The PDK used here is IHP SG13G2 with a modified .lib file: the timing, capacitance and power values were changed, while the .lef, .gds and wire RC files are unchanged. All results below are for the modified .lib, and differ from what the original PDK gives.

==> config.mk <==
export PLATFORM = ihp-sg13g2
export DESIGN_NAME = dbp_bht_updater
export DESIGN_NICKNAME = d
export VERILOG_FILES = /design/src/rtl/dbp_pkg.sv /design/src/rtl/dbp_upd_fifo.sv /design/src/rtl/dbp_bht_updater.sv
export SDC_FILE = /design/constraint.sdc
export NUM_CORES = 1
export LEC_CHECK = 0
export ABC_AREA = 0
export BUFFER_PORTS_ARGS = -buffer_cell sg13g2_buf_2
export CAP_MARGIN = 0
export CORE_MARGIN = 20
export CORE_UTILIZATION = 55
export CTS_CLUSTER_DIAMETER = 120
export DETAILED_ROUTE_END_ITERATION = 12
export LIB_FILES = /design/modified/sg13g2_stdcell_typ_1p20V_25C.lib
export PLACE_DENSITY = 0.9
export SYNTH_ARGS = -nofsm -noshare
export SYNTH_HDL_FRONTEND = slang
export SYNTH_SLANG_ARGS = --single-unit
==> constraint.sdc <==
create_clock -name clk -period 2.86 [get_ports clk]
set_clock_uncertainty 0.05 [all_clocks]
set_input_delay 0.572 -clock clk [delete_from_list [all_inputs] [get_ports clk]]
set_output_delay 0.572 -clock clk [all_outputs]
set_load 0.02 [all_outputs]
==> src/rtl/dbp_pkg.sv <==
// Shared types and helpers for the dynamic branch predictor BHT update path.
package dbp_pkg;

  localparam int unsigned CNT_W        = 2;
  localparam int unsigned CNT_PER_WORD = 16;
  localparam int unsigned SEL_W        = $clog2(CNT_PER_WORD);
  // Widest word address a 32-bit PC can yield once the low 6 bits are dropped
  localparam int unsigned ADDR_MAX_W   = 26;

  typedef enum logic [1:0] {
    StIdle = 2'd0,
    StRd   = 2'd1,
    StWr   = 2'd2
  } upd_state_e;

  typedef struct packed {
    logic [ADDR_MAX_W-1:0] addr;
    logic [SEL_W-1:0]      sel;
    logic                  taken;
  } upd_rec_t;

  function automatic logic [CNT_W-1:0] sat_cnt(input logic [CNT_W-1:0] cnt, input logic taken);
    if (taken) begin
      return (cnt == 2'b11) ? cnt : cnt + 2'b01;
    end
    return (cnt == 2'b00) ? cnt : cnt - 2'b01;
  endfunction

endpackage

==> src/rtl/dbp_upd_fifo.sv <==
// Synchronous FIFO of resolved-branch records; full/empty from wrap-bit pointers.
module dbp_upd_fifo
  import dbp_pkg::*;
#(
  parameter int unsigned DEPTH = 4
) (
  input  logic     clk,
  input  logic     reset,
  input  logic     push,
  input  upd_rec_t wdata,
  input  logic     pop,
  output upd_rec_t rdata,
  output logic     full,
  output logic     empty
);

  localparam int unsigned PW = $clog2(DEPTH);

  upd_rec_t      mem_q [DEPTH];
  logic [PW:0]   wptr_q, rptr_q;
  logic          push_en, pop_en;

  assign full    = (wptr_q[PW] != rptr_q[PW]) && (wptr_q[PW-1:0] == rptr_q[PW-1:0]);
  assign empty   = (wptr_q == rptr_q);
  assign push_en = push && !full;
  assign pop_en  = pop && !empty;
  assign rdata   = mem_q[rptr_q[PW-1:0]];

  always_ff @(posedge clk) begin
    if (reset) begin
      wptr_q <= '0;
      rptr_q <= '0;
    end else begin
      if (push_en) wptr_q <= wptr_q + 1'b1;
      if (pop_en)  rptr_q <= rptr_q + 1'b1;
    end
  end

  always_ff @(posedge clk) begin
    if (push_en) mem_q[wptr_q[PW-1:0]] <= wdata;
  end

endmodule

==> src/rtl/dbp_bht_updater.sv <==
// BHT channel-2 updater: queues resolved branches and applies each as a
// read-modify-write of one 2-bit saturating counter.
module dbp_bht_updater
  import dbp_pkg::*;
#(
  parameter int unsigned AWIDTH     = 10,
  parameter int unsigned DWIDTH     = 32,
  parameter int unsigned FIFO_DEPTH = 4
) (
  input  logic              clk,
  input  logic              reset,
  input  logic              upd_valid,
  output logic              upd_ready,
  input  logic [31:0]       upd_pc,
  input  logic              upd_taken,
  output logic [AWIDTH-1:0] bht_add2,
  input  logic [DWIDTH-1:0] bht_rdata2,
  output logic              bht_wen2,
  output logic [DWIDTH-1:0] bht_wdata2,
  output logic              busy
);

  upd_state_e        state_q, state_d;
  upd_rec_t          head_q, head_d;
  logic [AWIDTH-1:0] add2_q, add2_d;
  upd_rec_t          push_rec, fifo_out;
  logic              fifo_full, fifo_empty, fifo_pop;
  logic [SEL_W:0]    fidx;

  always_comb begin
    push_rec             = '0;
    push_rec.addr[AWIDTH-1:0] = upd_pc[AWIDTH+5:6];
    push_rec.sel         = upd_pc[5:2];
    push_rec.taken       = upd_taken;
  end

  dbp_upd_fifo #(
    .DEPTH (FIFO_DEPTH)
  ) u_fifo (
    .clk   (clk),
    .reset (reset),
    .push  (upd_valid),
    .wdata (push_rec),
    .pop   (fifo_pop),
    .rdata (fifo_out),
    .full  (fifo_full),
    .empty (fifo_empty)
  );

  assign upd_ready = !fifo_full;
  assign bht_add2  = add2_q;
  assign busy      = !fifo_empty || (state_q != StIdle);
  assign fidx      = {head_q.sel, 1'b0};

  always_comb begin
    state_d    = state_q;
    head_d     = head_q;
    add2_d     = add2_q;
    fifo_pop   = 1'b0;
    bht_wen2   = 1'b0;
    bht_wdata2 = '0;
    unique case (state_q)
      StIdle: begin
        if (!fifo_empty) begin
          fifo_pop = 1'b1;
          head_d   = fifo_out;
          add2_d   = fifo_out.addr[AWIDTH-1:0];
          state_d  = StRd;
        end
      end
      StRd: state_d = StWr;
      StWr: begin
        // Write is suppressed while reset is held so a reset in WR drops the update
        bht_wen2   = !reset;
        bht_wdata2 = bht_rdata2;
        bht_wdata2[fidx +: CNT_W] = sat_cnt(bht_rdata2[fidx +: CNT_W], head_q.taken);
        if (reset) bht_wdata2 = '0;
        if (!fifo_empty) begin
          fifo_pop = 1'b1;
          head_d   = fifo_out;
          add2_d   = fifo_out.addr[AWIDTH-1:0];
          state_d  = StRd;
        end else begin
          state_d  = StIdle;
        end
      end
      default: state_d = StIdle;
    endcase
    if (reset) fifo_pop = 1'b0;
  end

  always_ff @(posedge clk) begin
    if (reset) begin
      state_q <= StIdle;
      head_q  <= '0;
      add2_q  <= '0;
    end else begin
      state_q <= state_d;
      head_q  <= head_d;
      add2_q  <= add2_d;
    end
  end

  logic unused_bits;
  assign unused_bits = ^{upd_pc[31:AWIDTH+6], upd_pc[1:0], head_q.addr[ADDR_MAX_W-1:AWIDTH]};

endmodule
==> ihp-sg13g2_excerpts/config.mk <==
# Excerpt of ihp-sg13g2/config.mk
# A value set with ?= is a default, which the design's own settings replace.
export DONT_USE_CELLS += \
sg13g2_lgcp_1 \
sg13g2_sighold \
sg13g2_slgcp_1 \
sg13g2_dfrbp_2
export IO_PLACER_V ?= Metal2
export IO_PLACER_H ?= Metal3
export MIN_ROUTING_LAYER    ?= Metal2
export MAX_ROUTING_LAYER    ?= Metal5
==> ihp-sg13g2_excerpts/tech.lef <==
# Excerpt of ihp-sg13g2/lef/sg13g2_tech.lef
LAYER Metal2
  TYPE ROUTING ;
  DIRECTION VERTICAL ;
  PITCH 0.48 ;
  WIDTH 0.20 ;
END Metal2
LAYER Metal3
  TYPE ROUTING ;
  DIRECTION HORIZONTAL ;
  PITCH 0.42 ;
  WIDTH 0.20 ;
END Metal3
LAYER Metal4
  TYPE ROUTING ;
  DIRECTION VERTICAL ;
  PITCH 0.48 ;
  WIDTH 0.20 ;
END Metal4
LAYER Metal5
  TYPE ROUTING ;
  DIRECTION HORIZONTAL ;
  PITCH 0.42 ;
  WIDTH 0.20 ;
END Metal5
# Excerpt of ihp-sg13g2/lef/sg13g2_stdcell.lef
SITE CoreSite
  CLASS CORE ;
  SIZE 0.48 BY 3.78 ;
END CoreSite
==> ihp-sg13g2_excerpts/setRC.tcl <==
# Excerpt of ihp-sg13g2/setRC.tcl
# kohm/um and pF/um, for estimates until the routed wires are extracted.
set_layer_rc -layer Metal2 -resistance 2.53519E-03 -capacitance 1.69121E-04
set_layer_rc -layer Metal3 -resistance 1.54329E-03 -capacitance 1.82832E-04
set_layer_rc -layer Metal4 -resistance 6.31424E-04 -capacitance 1.66454E-04
set_layer_rc -layer Metal5 -resistance 6.84051E-04 -capacitance 8.57431E-05
set_wire_rc -signal -resistance 2.07259E-03 -capacitance 1.73072E-04
set_wire_rc -clock -resistance 2.48603E-03 -capacitance 1.44812E-04
==> ihp-sg13g2_excerpts/modified/cells.lib <==
/* Modified .lib (not the original IHP SG13G2 values) */
/* Excerpt of the modified library that the flow read. It holds, for a selection of cell families,
   the type with the most instances after synthesis (run 1). Some cells of the worst setup path
   after synthesis (run 1) are included. Some of that path's arcs have their delay table, with only
   the index points near the path's slews and loads. Further tables are examples, with their first
   few index points only. Everything else is left out. */
/* /design/modified/sg13g2_stdcell_typ_1p20V_25C.lib (modified) */
library (sg13g2_stdcell_typ_1p20V_25C) {
  delay_model : table_lookup;
  capacitive_load_unit (1,pf);
  leakage_power_unit : "1pW";
  time_unit : "1ns";
  voltage_unit : "1V";
  input_threshold_pct_fall : 50;
  input_threshold_pct_rise : 50;
  nom_voltage : 1.2;
  output_threshold_pct_fall : 50;
  output_threshold_pct_rise : 50;
  slew_lower_threshold_pct_fall : 20;
  slew_lower_threshold_pct_rise : 20;
  slew_upper_threshold_pct_fall : 80;
  slew_upper_threshold_pct_rise : 80;
  power_lut_template (POWER_7x7ds1) {
    variable_1 : input_transition_time;
    variable_2 : total_output_net_capacitance;
  }
  lu_table_template (TIMING_DELAY_7x7ds1) {
    variable_1 : input_net_transition;
    variable_2 : total_output_net_capacitance;
  }
  power_lut_template (passive_POWER_7x1ds1) {
    variable_1 : input_transition_time;
  }
  cell (sg13g2_a21oi_1) {
    area : 9.072;
    cell_leakage_power : 183.163;
    pin (Y) {
      direction : "output";
      function : "!((A1*A2)+B1)";
      max_capacitance : 0.3;
    }
    pin (A1) {
      direction : "input";
      capacitance : 0.00274267;
    }
    pin (A2) {
      direction : "input";
      capacitance : 0.00277504;
    }
    pin (B1) {
      direction : "input";
      capacitance : 0.00261924;
    }
  }
  cell (sg13g2_a21oi_2) {
    area : 14.5152;
    pin (Y) {
      direction : "output";
      function : "!((A1*A2)+B1)";
      max_capacitance : 0.6;
      timing () {
        related_pin : "A2";
        timing_sense : negative_unate;
        timing_type : combinational;
        cell_rise (TIMING_DELAY_7x7ds1) {
          index_1 ("0.0186, 0.0966, 0.174");
          index_2 ("0.001, 0.0468");
          values ( \
            "0.0428361, 0.156007", \
            "0.0659808, 0.183839", \
            "0.0794095, 0.20722" \
          );
        }
        cell_fall (TIMING_DELAY_7x7ds1) {
          index_1 ("0.0966, 0.174, 0.3294");
          index_2 ("0.001, 0.0468");
          values ( \
            "0.0577084, 0.147262", \
            "0.0727747, 0.174367", \
            "0.0934836, 0.219131" \
          );
        }
      }
    }
    pin (A1) {
      direction : "input";
      capacitance : 0.00528987;
    }
    pin (A2) {
      direction : "input";
      capacitance : 0.00553305;
    }
    pin (B1) {
      direction : "input";
      capacitance : 0.0051325;
    }
  }
  cell (sg13g2_and2_1) {
    area : 9.072;
    cell_leakage_power : 293.109;
    pin (X) {
      direction : "output";
      function : "(A*B)";
      max_capacitance : 0.3;
      timing () {
        related_pin : "A";
        timing_sense : positive_unate;
        timing_type : combinational;
        cell_rise (TIMING_DELAY_7x7ds1) {
          index_1 ("0.0186, 0.0966");
          index_2 ("0.001, 0.0234, 0.039");
          values ( \
            "0.0424304, 0.0864525, 0.114422", \
            "0.0630318, 0.107677, 0.135598" \
          );
        }
      }
    }
    pin (A) {
      direction : "input";
      capacitance : 0.00279682;
    }
    pin (B) {
      direction : "input";
      capacitance : 0.00278973;
    }
  }
  cell (sg13g2_buf_1) {
    area : 7.2576;
    cell_leakage_power : 227.253;
    pin (X) {
      direction : "output";
      function : "A";
      max_capacitance : 0.3;
      timing () {
        related_pin : "A";
        timing_sense : positive_unate;
        timing_type : combinational;
        cell_rise (TIMING_DELAY_7x7ds1) {
          index_1 ("0.0186, 0.0966, 0.174");
          index_2 ("0.001, 0.0234");
          values ( \
            "0.0352876, 0.0818736", \
            "0.0589118, 0.105952", \
            "0.0736895, 0.121253" \
          );
        }
      }
    }
    pin (A) {
      direction : "input";
      capacitance : 0.00228602;
    }
  }
  cell (sg13g2_dfrbpq_1) {
    area : 48.9888;
    cell_leakage_power : 694.302;
    pin (Q) {
      direction : "output";
      function : "IQ";
      max_capacitance : 0.3;
      timing () {
        related_pin : "CLK";
        timing_sense : non_unate;
        timing_type : rising_edge;
        cell_rise (TIMING_DELAY_7x7ds1) {
          index_1 ("0.0186, 0.0966, 0.174");
          index_2 ("0.001, 0.0234, 0.039");
          values ( \
            "0.140681, 0.1994, 0.238385", \
            "0.174495, 0.233732, 0.272821", \
            "0.197597, 0.256725, 0.295804" \
          );
        }
      }
    }
    pin (CLK) {
      direction : "input";
      capacitance : 0.00293586;
      internal_power () {
        rise_power (passive_POWER_7x1ds1) {
          index_1 ("0.0186, 0.0966, 0.174");
          values ( \
            "0.0162388, 0.0156709, 0.0157097" \
          );
        }
      }
    }
    pin (D) {
      direction : "input";
      capacitance : 0.0015048;
    }
    pin (RESET_B) {
      direction : "input";
      capacitance : 0.00539186;
    }
    ff (IQ,IQN) {
      clear : "RESET_B'";
      clocked_on : "CLK";
      next_state : "D";
    }
  }
  cell (sg13g2_inv_1) {
    area : 5.4432;
    cell_leakage_power : 73.7137;
    pin (Y) {
      direction : "output";
      function : "!(A)";
      max_capacitance : 0.3;
      timing () {
        related_pin : "A";
        timing_sense : negative_unate;
        timing_type : combinational;
        cell_rise (TIMING_DELAY_7x7ds1) {
          index_1 ("0.0186, 0.0966, 0.174");
          index_2 ("0.001, 0.0234");
          values ( \
            "0.0125445, 0.0517871", \
            "0.0242984, 0.0777012", \
            "0.0301702, 0.0982283" \
          );
        }
      }
    }
    pin (A) {
      direction : "input";
      capacitance : 0.00252336;
    }
  }
  cell (sg13g2_mux2_1) {
    area : 18.144;
    cell_leakage_power : 514.849;
    pin (X) {
      direction : "output";
      function : "(!S*A0)+(S*A1)";
      max_capacitance : 0.3;
      internal_power () {
        related_pin : "S";
        rise_power (POWER_7x7ds1) {
          index_1 ("0.0186, 0.0966");
          index_2 ("0.001, 0.0234, 0.039");
          values ( \
            "0.0146136, 0.0152264, 0.0152706", \
            "0.0144665, 0.0150482, 0.0151423" \
          );
        }
      }
    }
    pin (A0) {
      direction : "input";
      capacitance : 0.00225225;
    }
    pin (A1) {
      direction : "input";
      capacitance : 0.00233653;
    }
    pin (S) {
      direction : "input";
      capacitance : 0.00409075;
    }
  }
  cell (sg13g2_mux2_2) {
    area : 19.9584;
    pin (X) {
      direction : "output";
      function : "(!S*A0)+(S*A1)";
      max_capacitance : 0.6;
      timing () {
        related_pin : "A1";
        timing_sense : positive_unate;
        timing_type : combinational;
        cell_fall (TIMING_DELAY_7x7ds1) {
          index_1 ("0.0186, 0.0966, 0.174");
          index_2 ("0.001, 0.0468");
          values ( \
            "0.079626, 0.139815", \
            "0.102204, 0.16263", \
            "0.121052, 0.182857" \
          );
        }
      }
    }
    pin (A0) {
      direction : "input";
      capacitance : 0.00224538;
    }
    pin (A1) {
      direction : "input";
      capacitance : 0.00232897;
    }
    pin (S) {
      direction : "input";
      capacitance : 0.00408417;
    }
  }
  cell (sg13g2_mux4_1) {
    area : 38.1024;
    pin (X) {
      direction : "output";
      function : "(A0*(!S0*!S1))+(A1*(S0*!S1))+(A2*(!S0*S1))+(A3*(S0*S1))";
      max_capacitance : 0.3;
      timing () {
        related_pin : "A3";
        timing_sense : positive_unate;
        timing_type : combinational;
        cell_fall (TIMING_DELAY_7x7ds1) {
          index_1 ("0.0186, 0.0966");
          index_2 ("0.001, 0.0234");
          values ( \
            "0.116719, 0.171762", \
            "0.137515, 0.192462" \
          );
        }
      }
    }
    pin (A0) {
      direction : "input";
      capacitance : 0.00225374;
    }
    pin (A1) {
      direction : "input";
      capacitance : 0.00223539;
    }
    pin (A2) {
      direction : "input";
      capacitance : 0.00225265;
    }
    pin (A3) {
      direction : "input";
      capacitance : 0.00230268;
    }
    pin (S0) {
      direction : "input";
      capacitance : 0.00668151;
    }
    pin (S1) {
      direction : "input";
      capacitance : 0.00406462;
    }
  }
  cell (sg13g2_nand2_1) {
    area : 7.2576;
    cell_leakage_power : 135.68;
    pin (Y) {
      direction : "output";
      function : "!(A*B)";
      max_capacitance : 0.3;
    }
    pin (A) {
      direction : "input";
      capacitance : 0.00216445;
    }
    pin (B) {
      direction : "input";
      capacitance : 0.00223359;
    }
  }
  cell (sg13g2_nand2b_1) {
    area : 9.072;
    pin (Y) {
      direction : "output";
      function : "!(!A_N*B)";
      max_capacitance : 0.3;
      timing () {
        related_pin : "A_N";
        timing_sense : positive_unate;
        timing_type : combinational;
        cell_fall (TIMING_DELAY_7x7ds1) {
          index_1 ("0.0186, 0.0966, 0.174");
          index_2 ("0.001, 0.0234, 0.039");
          values ( \
            "0.0388432, 0.0983853, 0.138114", \
            "0.058812, 0.118722, 0.158546", \
            "0.0712008, 0.131295, 0.171121" \
          );
        }
      }
    }
    pin (A_N) {
      direction : "input";
      capacitance : 0.00168163;
    }
    pin (B) {
      direction : "input";
      capacitance : 0.00226903;
    }
  }
  cell (sg13g2_nor2_1) {
    area : 7.2576;
    cell_leakage_power : 141.799;
    pin (Y) {
      direction : "output";
      function : "!(A+B)";
      max_capacitance : 0.3;
      timing () {
        related_pin : "A";
        timing_sense : negative_unate;
        timing_type : combinational;
        cell_rise (TIMING_DELAY_7x7ds1) {
          index_1 ("0.0186, 0.0966, 0.174");
          index_2 ("0.001, 0.0234, 0.039");
          values ( \
            "0.0276856, 0.114125, 0.173379", \
            "0.043303, 0.134666, 0.19412", \
            "0.0517889, 0.152589, 0.212801" \
          );
        }
      }
    }
    pin (A) {
      direction : "input";
      capacitance : 0.00316231;
    }
    pin (B) {
      direction : "input";
      capacitance : 0.00303582;
    }
  }
  cell (sg13g2_o21ai_1) {
    area : 9.072;
    cell_leakage_power : 214.022;
    pin (Y) {
      direction : "output";
      function : "!((A1+A2)*B1)";
      max_capacitance : 0.3;
      timing () {
        related_pin : "A1";
        timing_sense : negative_unate;
        timing_type : combinational;
        cell_rise (TIMING_DELAY_7x7ds1) {
          index_1 ("0.0186, 0.0966, 0.174");
          index_2 ("0.001, 0.0234, 0.039");
          values ( \
            "0.0501311, 0.16772, 0.248238", \
            "0.0715112, 0.192024, 0.272754", \
            "0.085413, 0.212824, 0.293849" \
          );
        }
      }
      internal_power () {
        related_pin : "B1";
        rise_power (POWER_7x7ds1) {
          index_1 ("0.0186, 0.0966, 0.174");
          index_2 ("0.001, 0.0234");
          values ( \
            "0.0024166, 0.00314943", \
            "0.00219775, 0.00281263", \
            "0.00240933, 0.00260621" \
          );
        }
      }
    }
    pin (A1) {
      direction : "input";
      capacitance : 0.00360756;
    }
    pin (A2) {
      direction : "input";
      capacitance : 0.00357444;
    }
    pin (B1) {
      direction : "input";
      capacitance : 0.0034343;
    }
  }
  cell (sg13g2_or2_1) {
    area : 9.072;
    cell_leakage_power : 150.512;
    pin (X) {
      direction : "output";
      function : "(A+B)";
      max_capacitance : 0.3;
      timing () {
        related_pin : "A";
        timing_sense : positive_unate;
        timing_type : combinational;
        cell_rise (TIMING_DELAY_7x7ds1) {
          index_1 ("0.0186, 0.0966");
          index_2 ("0.001, 0.0234, 0.039");
          values ( \
            "0.035511, 0.0770748, 0.104438", \
            "0.0589242, 0.100818, 0.128214" \
          );
        }
      }
    }
    pin (A) {
      direction : "input";
      capacitance : 0.00266625;
    }
    pin (B) {
      direction : "input";
      capacitance : 0.00248089;
    }
  }
  cell (sg13g2_tiehi) {
    area : 7.2576;
    cell_leakage_power : 79.5506;
    pin (L_HI) {
      direction : "output";
      function : "1";
    }
  }
  cell (sg13g2_xnor2_1) {
    area : 14.5152;
    cell_leakage_power : 297.994;
    pin (Y) {
      direction : "output";
      function : "!(A^B)";
      max_capacitance : 0.3;
      timing () {
        related_pin : "A";
        timing_sense : non_unate;
        timing_type : combinational;
        cell_rise (TIMING_DELAY_7x7ds1) {
          index_1 ("0.0186, 0.0966, 0.174");
          index_2 ("0.001, 0.0234");
          values ( \
            "0.0429729, 0.147268", \
            "0.0647309, 0.172681", \
            "0.0782473, 0.19463" \
          );
        }
      }
    }
    pin (A) {
      direction : "input";
      capacitance : 0.00494718;
    }
    pin (B) {
      direction : "input";
      capacitance : 0.00447771;
    }
  }
}
# results with the modified .lib
==> Word-level counts from Yosys, hierarchy flattened <==
Memories as Yosys holds them, arrays and structs flattened. A register that Yosys moved wholly into a read port is not among the register bits.
Index checks and enable logic that the tools add are counted.
{ "totals": {"in_bits": 68, "register_bits": 8, "mem_bits_rw": 60, "elab_cells": 51, "memories": 1, "out_inout_bits": 45} }
{ "op_classes": {"add_sub_neg": 5, "n_bitwise": 1, "mux": 19, "n_reduce_logical": 12, "n_shift": 3, "eq_ne": 7} }
{ "mem_list": {"columns": ["name", "depth", "width", "rd", "rd_ports_with_merged_regs", "write_ports", "line", "rtl"], "rows": [
  ["u_fifo.mem_q", 4, 15, 1, 1, 1, "dbp_upd_fifo.sv:19", "upd_rec_t mem_q [DEPTH];"]
]} }
{ "op_table": {"columns": ["op", "n"], "rows": [
  ["$mux 32", 2],
  ["$bwmux 32", 1],
  ["$shift 2x7->32 const A", 1],
  ["$shiftx 2x7->32", 1],
  ["$shiftx 32x6->2", 1],
  ["$mux 2", 6],
  ["$mux 1", 9],
  ["$neg 5->7", 1],
  ["$add 3x1->3 const B", 2],
  ["$pmux 2 s3", 1],
  ["$eq 2x2->1 const B", 2],
  ["$logic_not 2->1", 2],
  ["$eq 3x3->1", 1],
  ["$logic_and 1x1->1", 3],
  ["$logic_not 1->1", 3],
  ["$add 2x1->2 const B", 1],
  ["$eq 2x1->1 const B", 1],
  ["$eq 2x2->1", 1],
  ["$ne 2x2->1 const B", 1],
  ["$reduce_and 2->1", 1],
  ["$reduce_bool 2->1", 1],
  ["$reduce_or 2->1", 1],
  ["$sub 2x1->2 const B", 1],
  ["$logic_or 1x1->1", 1],
  ["other kinds (2)", 2]
]} }

==> Depth between registers and ports, before layout <==
Gate-level depths: netlist (run 1).
{ "depth": {"word_depth": 10, "ltp_mapped": 9, "ltp_nobuf": 5} }

==> By module <==
From an unflattened synthesis (run 1), not the netlist that was laid out.
{ "hier_totals": {"hier_cells": 545, "area_unflattened_um2": 13435.6} }
{ "modules_own_cells": {"columns": ["mod", "cells_each", "area_each_um2", "n_inst", "seq_area_each_um2"], "rows": [
  ["dbp_upd_fifo", 346, 10714.0, 1, 6466.5],
  ["dbp_bht_updater", 199, 2721.6, 1, 832.8]
]} }

==> Worst setup path after synthesis (run 1) <==
OpenSTA, ideal clock, no wires.
{ "synth_timing": {"kind": "input-to-output", "from": "input port bht_rdata2[15]", "to": "output port bht_wdata2[14]", "setup_slack_ps": 1142, "t_arrival_ps": 1096, "cell_stages": 5, "t_required_ps": 2238, "path_buffers": 0, "path_cell_list": "mux4_1 -> mux2_2 -> nand2b_1 -> a21oi_2 -> a21oi_2"} }
{ "synth_between": {"elab_chain_cells": 10, "elab_cells_between_ends": 14, "cone_classes": "add/sub: 2; eq/ne: 1; shift: 2; mux: 8; reduce/logical: 1"} }
{ "synth_rtl": {"columns": ["item", "line", "rtl"], "rows": [
  ["start: declaration", "dbp_bht_updater.sv:17", "input logic [DWIDTH-1:0] bht_rdata2,"],
  ["$shiftx 32x6->2 *", "dbp_bht_updater.sv:76", "bht_wdata2[fidx +: CNT_W] = sat_cnt(bht_rdata2[fidx +: CNT_W], head_q.taken);"],
  ["$add 2x1->2 or $eq 2x2->1 (tied branches)", "dbp_pkg.sv:24", "return (cnt == 2'b11) ? cnt : cnt + 2'b01;"],
  ["$mux 2", "dbp_pkg.sv:24", null],
  ["$mux 2", "dbp_pkg.sv:23", "if (taken) begin"],
  ["$mux 2 *", "dbp_pkg.sv:26", "return (cnt == 2'b00) ? cnt : cnt - 2'b01;"],
  ["$mux 2 *", "dbp_bht_updater.sv:62", "unique case (state_q)"],
  ["$shiftx 2x7->32 *", "dbp_bht_updater.sv:76", null],
  ["$bwmux 32 *", "dbp_bht_updater.sv:76", null],
  ["$mux 32 *", "dbp_bht_updater.sv:77", "if (reset) bht_wdata2 = '0;"],
  ["$mux 32 *", "dbp_bht_updater.sv:62", null],
  ["end: declaration", "dbp_bht_updater.sv:19", "output logic [DWIDTH-1:0] bht_wdata2,"]
]} }
Every way passes the cells marked *; elsewhere a longest branch is shown, timed or not. The select of a mux whose other input is x is not followed.

==> Worst setup path after layout (run 1) <==
{ "layout_timing": {"from": "register head_q, in the netlist fidx[2]", "to": "output port bht_wdata2[22]"} }
{ "layout_between": {"elab_chain_cells": 10, "elab_cells_between_ends": 16, "cone_classes": "add/sub: 3; eq/ne: 1; shift: 3; mux: 8; reduce/logical: 1"} }
{ "layout_rtl": {"columns": ["item", "line", "rtl"], "rows": [
  ["start: declaration", "dbp_bht_updater.sv:24", "upd_rec_t head_q, head_d;"],
  ["start signal: assignment", "dbp_bht_updater.sv:95", "head_q <= '0;"],
  ["start signal: assignment", "dbp_bht_updater.sv:99", "head_q <= head_d;"],
  ["$shiftx 32x6->2", "dbp_bht_updater.sv:76", null],
  ["$add 2x1->2 or $eq 2x2->1 (tied branches)", "dbp_pkg.sv:24", null],
  ["$mux 2", "dbp_pkg.sv:24", null],
  ["$mux 2", "dbp_pkg.sv:23", null],
  ["$mux 2", "dbp_pkg.sv:26", null],
  ["$mux 2", "dbp_bht_updater.sv:62", null],
  ["$shiftx 2x7->32", "dbp_bht_updater.sv:76", null],
  ["$bwmux 32 *", "dbp_bht_updater.sv:76", null],
  ["$mux 32 *", "dbp_bht_updater.sv:77", null],
  ["$mux 32 *", "dbp_bht_updater.sv:62", null]
]} }
Marks and branches as above.

==> Cells and area after synthesis (run 1), for the excerpt's cell types <==
{ "synth_cells_by_type": {"columns": ["cell_type", "n", "total_area_um2"], "rows": [
  ["dfrbpq_1", 83, 4066.1],
  ["mux2_1", 62, 1124.9],
  ["nand2_1", 36, 261.3],
  ["o21ai_1", 34, 308.4],
  ["a21oi_1", 32, 290.3],
  ["mux4_1", 23, 876.4],
  ["a21oi_2", 18, 261.3],
  ["nor2_1", 15, 108.9],
  ["buf_1", 10, 72.6],
  ["nand2b_1", 6, 54.4],
  ["xnor2_1", 5, 72.6],
  ["and2_1", 3, 27.2],
  ["inv_1", 3, 16.3],
  ["mux2_2", 2, 39.9],
  ["or2_1", 1, 9.1],
  ["tiehi", 1, 7.3],
  ["types not in the excerpt (13)", 45, 664.1],
  ["all cells", 379, 8261.0]
]} }

==> Cell delays on the worst setup path before layout (run 1) <==
OpenSTA, ideal clock, no wires.
{ "synth_launch": {"kind": "input-to-output", "input_arrival_ns": 0.5720} }
{ "synth_path_arcs": {"columns": ["cell_type", "arc", "edge_in_out", "in_slew_ns", "fanout", "load_cap_pF", "cell_delay_ns", "out_arrival_ns"], "rows": [
  ["mux4_1", "A3 -> X", "fall -> fall", 0.0000, 1, 0.0023, 0.1150, 0.6870],
  ["mux2_2", "A1 -> X", "fall -> fall", 0.0247, 4, 0.0096, 0.0927, 0.7797],
  ["nand2b_1", "A_N -> Y", "fall -> fall", 0.0316, 1, 0.0054, 0.0540, 0.8337],
  ["a21oi_2", "A2 -> Y", "fall -> rise", 0.0299, 8, 0.0423, 0.1488, 0.9826],
  ["a21oi_2", "A2 -> Y", "rise -> fall", 0.1665, 1, 0.0200, 0.1130, 1.0955]
]} }
{ "synth_path_end": {"t_arrival_ns": 1.0955, "t_required_ns": 2.2380, "setup_slack_ns": 1.1425} }

# results with the modified .lib
==> results.toml, run 1 <==
[route]
wl_per_cell_um = 28.06
viasPerCell = 5.914
route.detailed.drc = 0
drt-total-wl_mm = 16.36
drtIter0Drc = 206
detail-route-antenna-nets = 0
num_vias = 3448
drt-pass1-iter-count = 4

[timing]
hold_viol = 0
final.period_utilization_pct = 70.97
slew_violations = 0
rsz0062_at_grt = "no"
min_period_ns = 2.030
slew-limit-headroom_pct = 88.12
tns_ns = 0
setup_violations = 0
drv_fanout = 1
fmax_ghz = 0.4927
tightest_slew_ns = 0.2979

[cts]
clock_sinks = 83
holdBufCountCts = 0
clk_latency_ns = 0.22
tritoncts = "built"
ctsHtreeMaxLevel = 4
numCtsBuffers = 17
ctsResizeCount = 0
clk_path_buf_depth = 2
clk_pin_slew_ns = 0.02
cts_setup_buffers = 0
clockRootBuffer = "buf_4"

[logic_synthesis]
netlist_top_cells_area = "dfrbpq_1 (49%), mux2_1 (14%), mux4_1 (11%)"
synth.distinct_cells = 29
synthDominantCellAreaShare_pct = 49.22
yosysWarnings = 1
yosys.area.top_type = "dfrbpq_1"
ys_seq_area_share_pct = 49.22
syn_inst = 379
netlist_area_mm2 = 0.008261
ys_ff_latch = 83
syn-mean-instance-area_um2 = 21.80

[pwr]
comb_power_share_pct = 26.8
power.switching_mw = 1.063
vdd_drop_max_mv = 11.53
power.leakage_nw = 519.4
seq_power_share_pct = 57.6
powerDensity_mw_per_mm2 = 577.0
p_sw_share_pct = 18.50
p_int_mw = 4.682
p_clk_share_pct = 15.6

[floorplan]
core_area_mm2 = 0.01429
boundaryPins = 113
tapCellCount = 0
rows = 31
die_area_mm2 = 0.02642
die_w_um = 162.6
start_util_pct = 57.82
dieHeight_um = 162.6

[worst_setup_path]
worstPathRequired_ns = 2.24
critPathKind = "reg -> out"
crit_start = "fidx[2]$_SDFFE_PP0P_"
r2r_start = "u_fifo.rptr_q[0]$_SDFFE_PP0P_"
setup.worst_path.end_class = "output port"
arrival_ns = 1.41
cp_max_fo = 8
crit_path_start_kind = "flop"

[placement]
placed_cells = 553
port_buffers = 94
place_hpwl_mm = 12.60
place_congestion = 0.5911

[final_layout]
area_delta_synth_final_pct = 20.54
layout.nets = 640
final_layout_size_suffix_gt1_share_pct = 25.21
diodes = 0
final_cell_mix = "buf_2 (107), dfrbpq_1 (83), tiehi (83)"
layout_commonest_cell = "buf_2"
stdcell_count = 583

[global_routing]
antenna_found_initial = 0
grt_pass1_wl_mm = 25.19
grt_max_degree = 17
grt_overflow_total = 0
grt_pass1_vias = 3627
grt_usage_pct = 8.481

[status]
status = "finished with violations"
violations = "max-fanout violations"

[run]
max-cap-violations = 0

[worst_hold_path]
hp-class = "reg -> reg"
hp-start = "state_q[1]$_SDFFE_PP0P_"
-- metrics by stage --
stage                     power (mW)  worst slack, ns  hold slack, ns  area [um2]  util, %
after floorplan                4.616            1.142          0.1506        8856        -
after global placement         4.770           0.9966          0.1584        9448    66.13
after detailed placement       4.839           0.9466          0.1614        9448    66.13
after CTS                      5.756           0.8215          0.1683        9957    69.70
after global routing           5.930           0.7367          0.1729        9957    69.70
final                          5.745           0.8303          0.1704        9957    69.70
-- flip-flops by register name, summed over array words and instances, names as in the netlist --
name	count
u_fifo.rptr_q	3
head_q	1
u_fifo.mem_q	60
bht_add2	10
state_q	2
u_fifo.wptr_q	3
fidx	4
-- synth_stat cells --
cell type  count
dfrbpq_1      83
mux2_1        62
nand2_1       36
o21ai_1       34
a21oi_1       32
mux4_1        23
a21oi_2       18
nor2_1        15
buf_1         10
buf_2          8
nor3_1         7
nand2b_1       6
buf_4          5
buf_8          5
xnor2_1        5
and2_1         3
buf_16         3
inv_1          3
nand3_1        3
nand4_1        3
xor2_1         3
mux2_2         2
nand3b_1       2
nor2b_1        2
nor3_2         2
nand2_2        1
nor4_1         1
or2_1          1
tiehi          1
-- worst max-delay path, cell delays in order, from the launching register on --
cell      delay [ns]
dfrbpq_1        0.21
buf_1           0.16
buf_1           0.13
mux4_1          0.18
mux2_2          0.10
nand2b_1        0.06
a21oi_2         0.18
a21oi_2         0.09
buf_2           0.08
-- worst paths after layout --
check / slack [ns] / endpoint / cells after the start
worst max-delay path: 0.83 / bht_wdata2[22] / 8
worst min-delay path: 0.17 / state_q[1]$_SDFFE_PP0P_ / 1
worst max register to register: 1.53 / u_fifo.wptr_q[2]$_SDFFE_PP0P_ / 7
worst min register to register: 0.17 / state_q[1]$_SDFFE_PP0P_ / 1
-- power by group through the flow --
| stage | combinational [mW] | sequential [mW] | clock (mW) |
|---|---|---|---|
| final | 1.54 | 3.31 | 0.897 |
| after global routing | 1.64 | 3.34 | 0.953 |
| after CTS | 1.53 | 3.31 | 0.909 |
| after detailed placement | 1.52 | 3.32 | 0 |
| after global placement | 1.47 | 3.30 | 0 |
| after floorplan | 1.34 | 3.27 | 0 |
-- cells by family after synthesis --
kind of cell | after synthesis | share of synthesized area (%)
AOI/OAI and AO/OA | 84 | 10.41
xor gates and xnor gates | 8 | 1.406
buffers and inverters | 34 | 5.908
DFF | 83 | 49.22
muxes | 87 | 24.71
other | 1 | 0.08785
and+or+nand+nor | 82 | 8.258
-- final cells by class --
cell class	instances	area, um2
Sequential cell	83	4066
Fill cell	606	4329
Inverter	3	16.33
Multi-Input combinational cell	261	3700
Timing Repair Buffer	123	1063
Tie cell	83	602.4
Clock buffer	30	509.8
-- layer usage --
metal	GRT usage, %	up-vias	wire length [um]
Metal2	22.07	1586	8806
Metal5	0	-	16
Metal1	-	1773	-
Metal4	0.1043	4	455
Metal3	12.87	85	7079
(Power assumes the default switching activity.)
==> inputs of run 2 (changes only) <==
Settings changed: CORE_UTILIZATION 55 to 50, PLACE_DENSITY 0.9 to 0.87.
Clock period 2.86 ns to 1.65 ns, I/O delays scaled along.
# results with the modified .lib
==> results.toml, run 2 (synthesized netlist as in run 1, its figures left out) <==
[status]
status = "finished with violations"
violations = "max-fanout violations"

[worst_setup_path]
worstPathRequired_ns = 1.27
reg2reg_to = "u_fifo.mem_q[2][8]$_DFFE_PP_"
critPathKind = "reg -> out"
cp_max_fo = 8
cpMostUsedCell = "buf_2"
arrival_ns = 1.17
r2r_start = "u_fifo.rptr_q[0]$_SDFFE_PP0P_"
path_cells = "buf_2 -> mux4_1 -> mux2_1 -> o21ai_1 -> and2_1 -> a21oi_1 -> buf_2"
path_delay_family = "multiplexers"
r2r_slack_ns = 0.53
worstRegToRegCells = 5
setup.worst_path.end_class = "output port"
slowest_stage = "dfrbpq_2"
slowest_delay_ns = 0.22
path_buf_inv = 2
crit_path_start_kind = "flop"

[final_layout]
nFillCells = 758
layout.nets = 643
final_layout_size_suffix_gt1_share_pct = 26.45
diodes = 0
final_core_util_pct = 62.76
final_area_mm2 = 0.01003
multi_input_area_mm2 = 0.003707
largest_register_ff_count = 60
final_cell_mix = "buf_2 (109), tiehi (83), dfrbpq_1 (81)"
area_delta_synth_final_pct = 21.46
layout_commonest_cell = "buf_2"
seqCellArea_mm2 = 0.004070

[worst_hold_path]
hp-start = "state_q[1]$_SDFFE_PP0P_"
holdPathEnd = "state_q[1]$_SDFFE_PP0P_"
whs_path_depth = 1
hp-class = "reg -> reg"

[timing]
rsz0062_at_grt = "no"
hold_viol = 0
hold-worst-slack_ns = 0.1648
slew_violations = 0
setup_violations = 0
final.period_utilization_pct = 93.75
fmax_ghz = 0.6464
slew-limit-headroom_pct = 90.28
tightest_slew_ns = 0.2438
setup_ws_ns = 0.1031
min_period_ns = 1.547
drv_fanout = 1
tns_ns = 0

[pwr]
p_sw_share_pct = 18.23
comb_power_share_pct = 27.5
power.switching_mw = 1.832
vdd_drop_max_mv = 7.028
p_clk_share_pct = 15.5
seq_power_share_pct = 57.0
power.leakage_nw = 656.4
p_int_mw = 8.215
powerDensity_mw_per_mm2 = 1001

[route]
route.detailed.drc = 0
viasPerCell = 5.852
drt-metal2-wl_mm = 8.369
num_vias = 3429
detail-route-antenna-nets = 0
drt-pass1-iter-count = 4
drt-total-wl_mm = 15.91
wl_metal3_mm = 7.240
wl_per_cell_um = 27.15
drtIter0Drc = 203
dr_wl_metal4_um = 297

[floorplan]
rows = 33
boundaryPins = 113
core_area_mm2 = 0.01599
dieHeight_um = 168.5
die_area_mm2 = 0.02840
die_w_um = 168.5
tapCellCount = 0
start_util_pct = 51.67

[global_routing]
grt_pass1_wl_mm = 24.25
grt_pass1_vias = 3622
grt_overflow_total = 0
grt_max_degree = 17
grt_usage_pct = 7.575
antenna_found_initial = 0

[cts]
clk_latency_ns = 0.23
clk_path_buf_depth = 2
numCtsBuffers = 17
ctsHtreeMaxLevel = 4
clockRootBuffer = "buf_4"
clk_pin_slew_ns = 0.02
tritoncts = "built"
clock_sinks = 83

[placement]
place_ws_ns = 0.2361
place_congestion = 0.5951
place_hpwl_mm = 12.60
port_buffers = 94
place_area_mm2 = 0.009458

[run]
max-cap-violations = 0
## run 2: cell types whose count changed in the layout (fill, tap and decap cells not counted)
cell | previous run | this run
buf_1 | 29 | 27
buf_2 | 107 | 109
buf_8 | 16 | 18
dfrbpq_1 | 83 | 81
dfrbpq_2 | 0 | 2
buf_4 | 1 | 2
nor3_1 | 7 | 6
nor3_2 | 2 | 3
## run 2: stage by stage
step                      cells  power (mW)
after global routing        586       10.37
after detailed placement    554       8.393
after floorplan             461       8.001
after CTS                   585       10.00
after global placement      554       8.289
final                       586       10.05
## run 2: worst reg2reg max path, delay by kind of cell (launching register included)
family                 cells  stage delay (ns)
multiplexers               1             0.14
buffers and inverters      1             0.19
AND/OR/NAND/NOR            2             0.26
flip-flops                 1             0.26
XOR/XNOR                   1             0.12
## run 2: power groups by stage
stage | clock (mW) | sequential (mW) | combinational (mW)
after floorplan | 0 | 5.67 | 2.33
after global placement | 0 | 5.72 | 2.56
after detailed placement | 0 | 5.76 | 2.63
after CTS | 1.57 | 5.73 | 2.70
after global routing | 1.65 | 5.79 | 2.93
final | 1.56 | 5.73 | 2.76
## run 2: layer usage
metal	part of all wire (%)	vias to the layer above	GRT usage [%]
Metal3	46	58	12.10
Metal4	1.9	0	0
Metal1	-	1782	-
Metal5	0	-	0
Metal2	53	1589	19.02
## run 2: area by class of cell
type                    count  area share, %
inverters                   3         0.1627
clock buffers              30          5.081
flip-flops and latches     83          40.56
multi-input cells         261          36.94
tie cells                  83          6.004
repair buffers            126          11.25
## run 2: worst max path at each step
| stage | from | endpoint | slack, ns | cells past startpoint |
|---|---|---|---|---|
| after global placement | fidx[2]$_SDFFE_PP0P_ | bht_wdata2[4] | 0.27 | 7 |
| final | fidx[3]$_SDFFE_PP0P_ | bht_wdata2[19] | 0.10 | 7 |
| after floorplan | bht_rdata2[15] | bht_wdata2[14] | 0.42 | 5 |
| after global routing | fidx[3]$_SDFFE_PP0P_ | bht_wdata2[19] | 0.03 | 7 |
| after CTS | fidx[3]$_SDFFE_PP0P_ | bht_wdata2[28] | 0.006 | 7 |
| after detailed placement | fidx[2]$_SDFFE_PP0P_ | bht_wdata2[4] | 0.24 | 7 |
## run 2: what timing repair did
item,CTS,global route
hold buffers,0,0
setup buffers,1,1
pin swaps,2,1
setup endpoints to repair,7,26
gates resized for setup,0,5
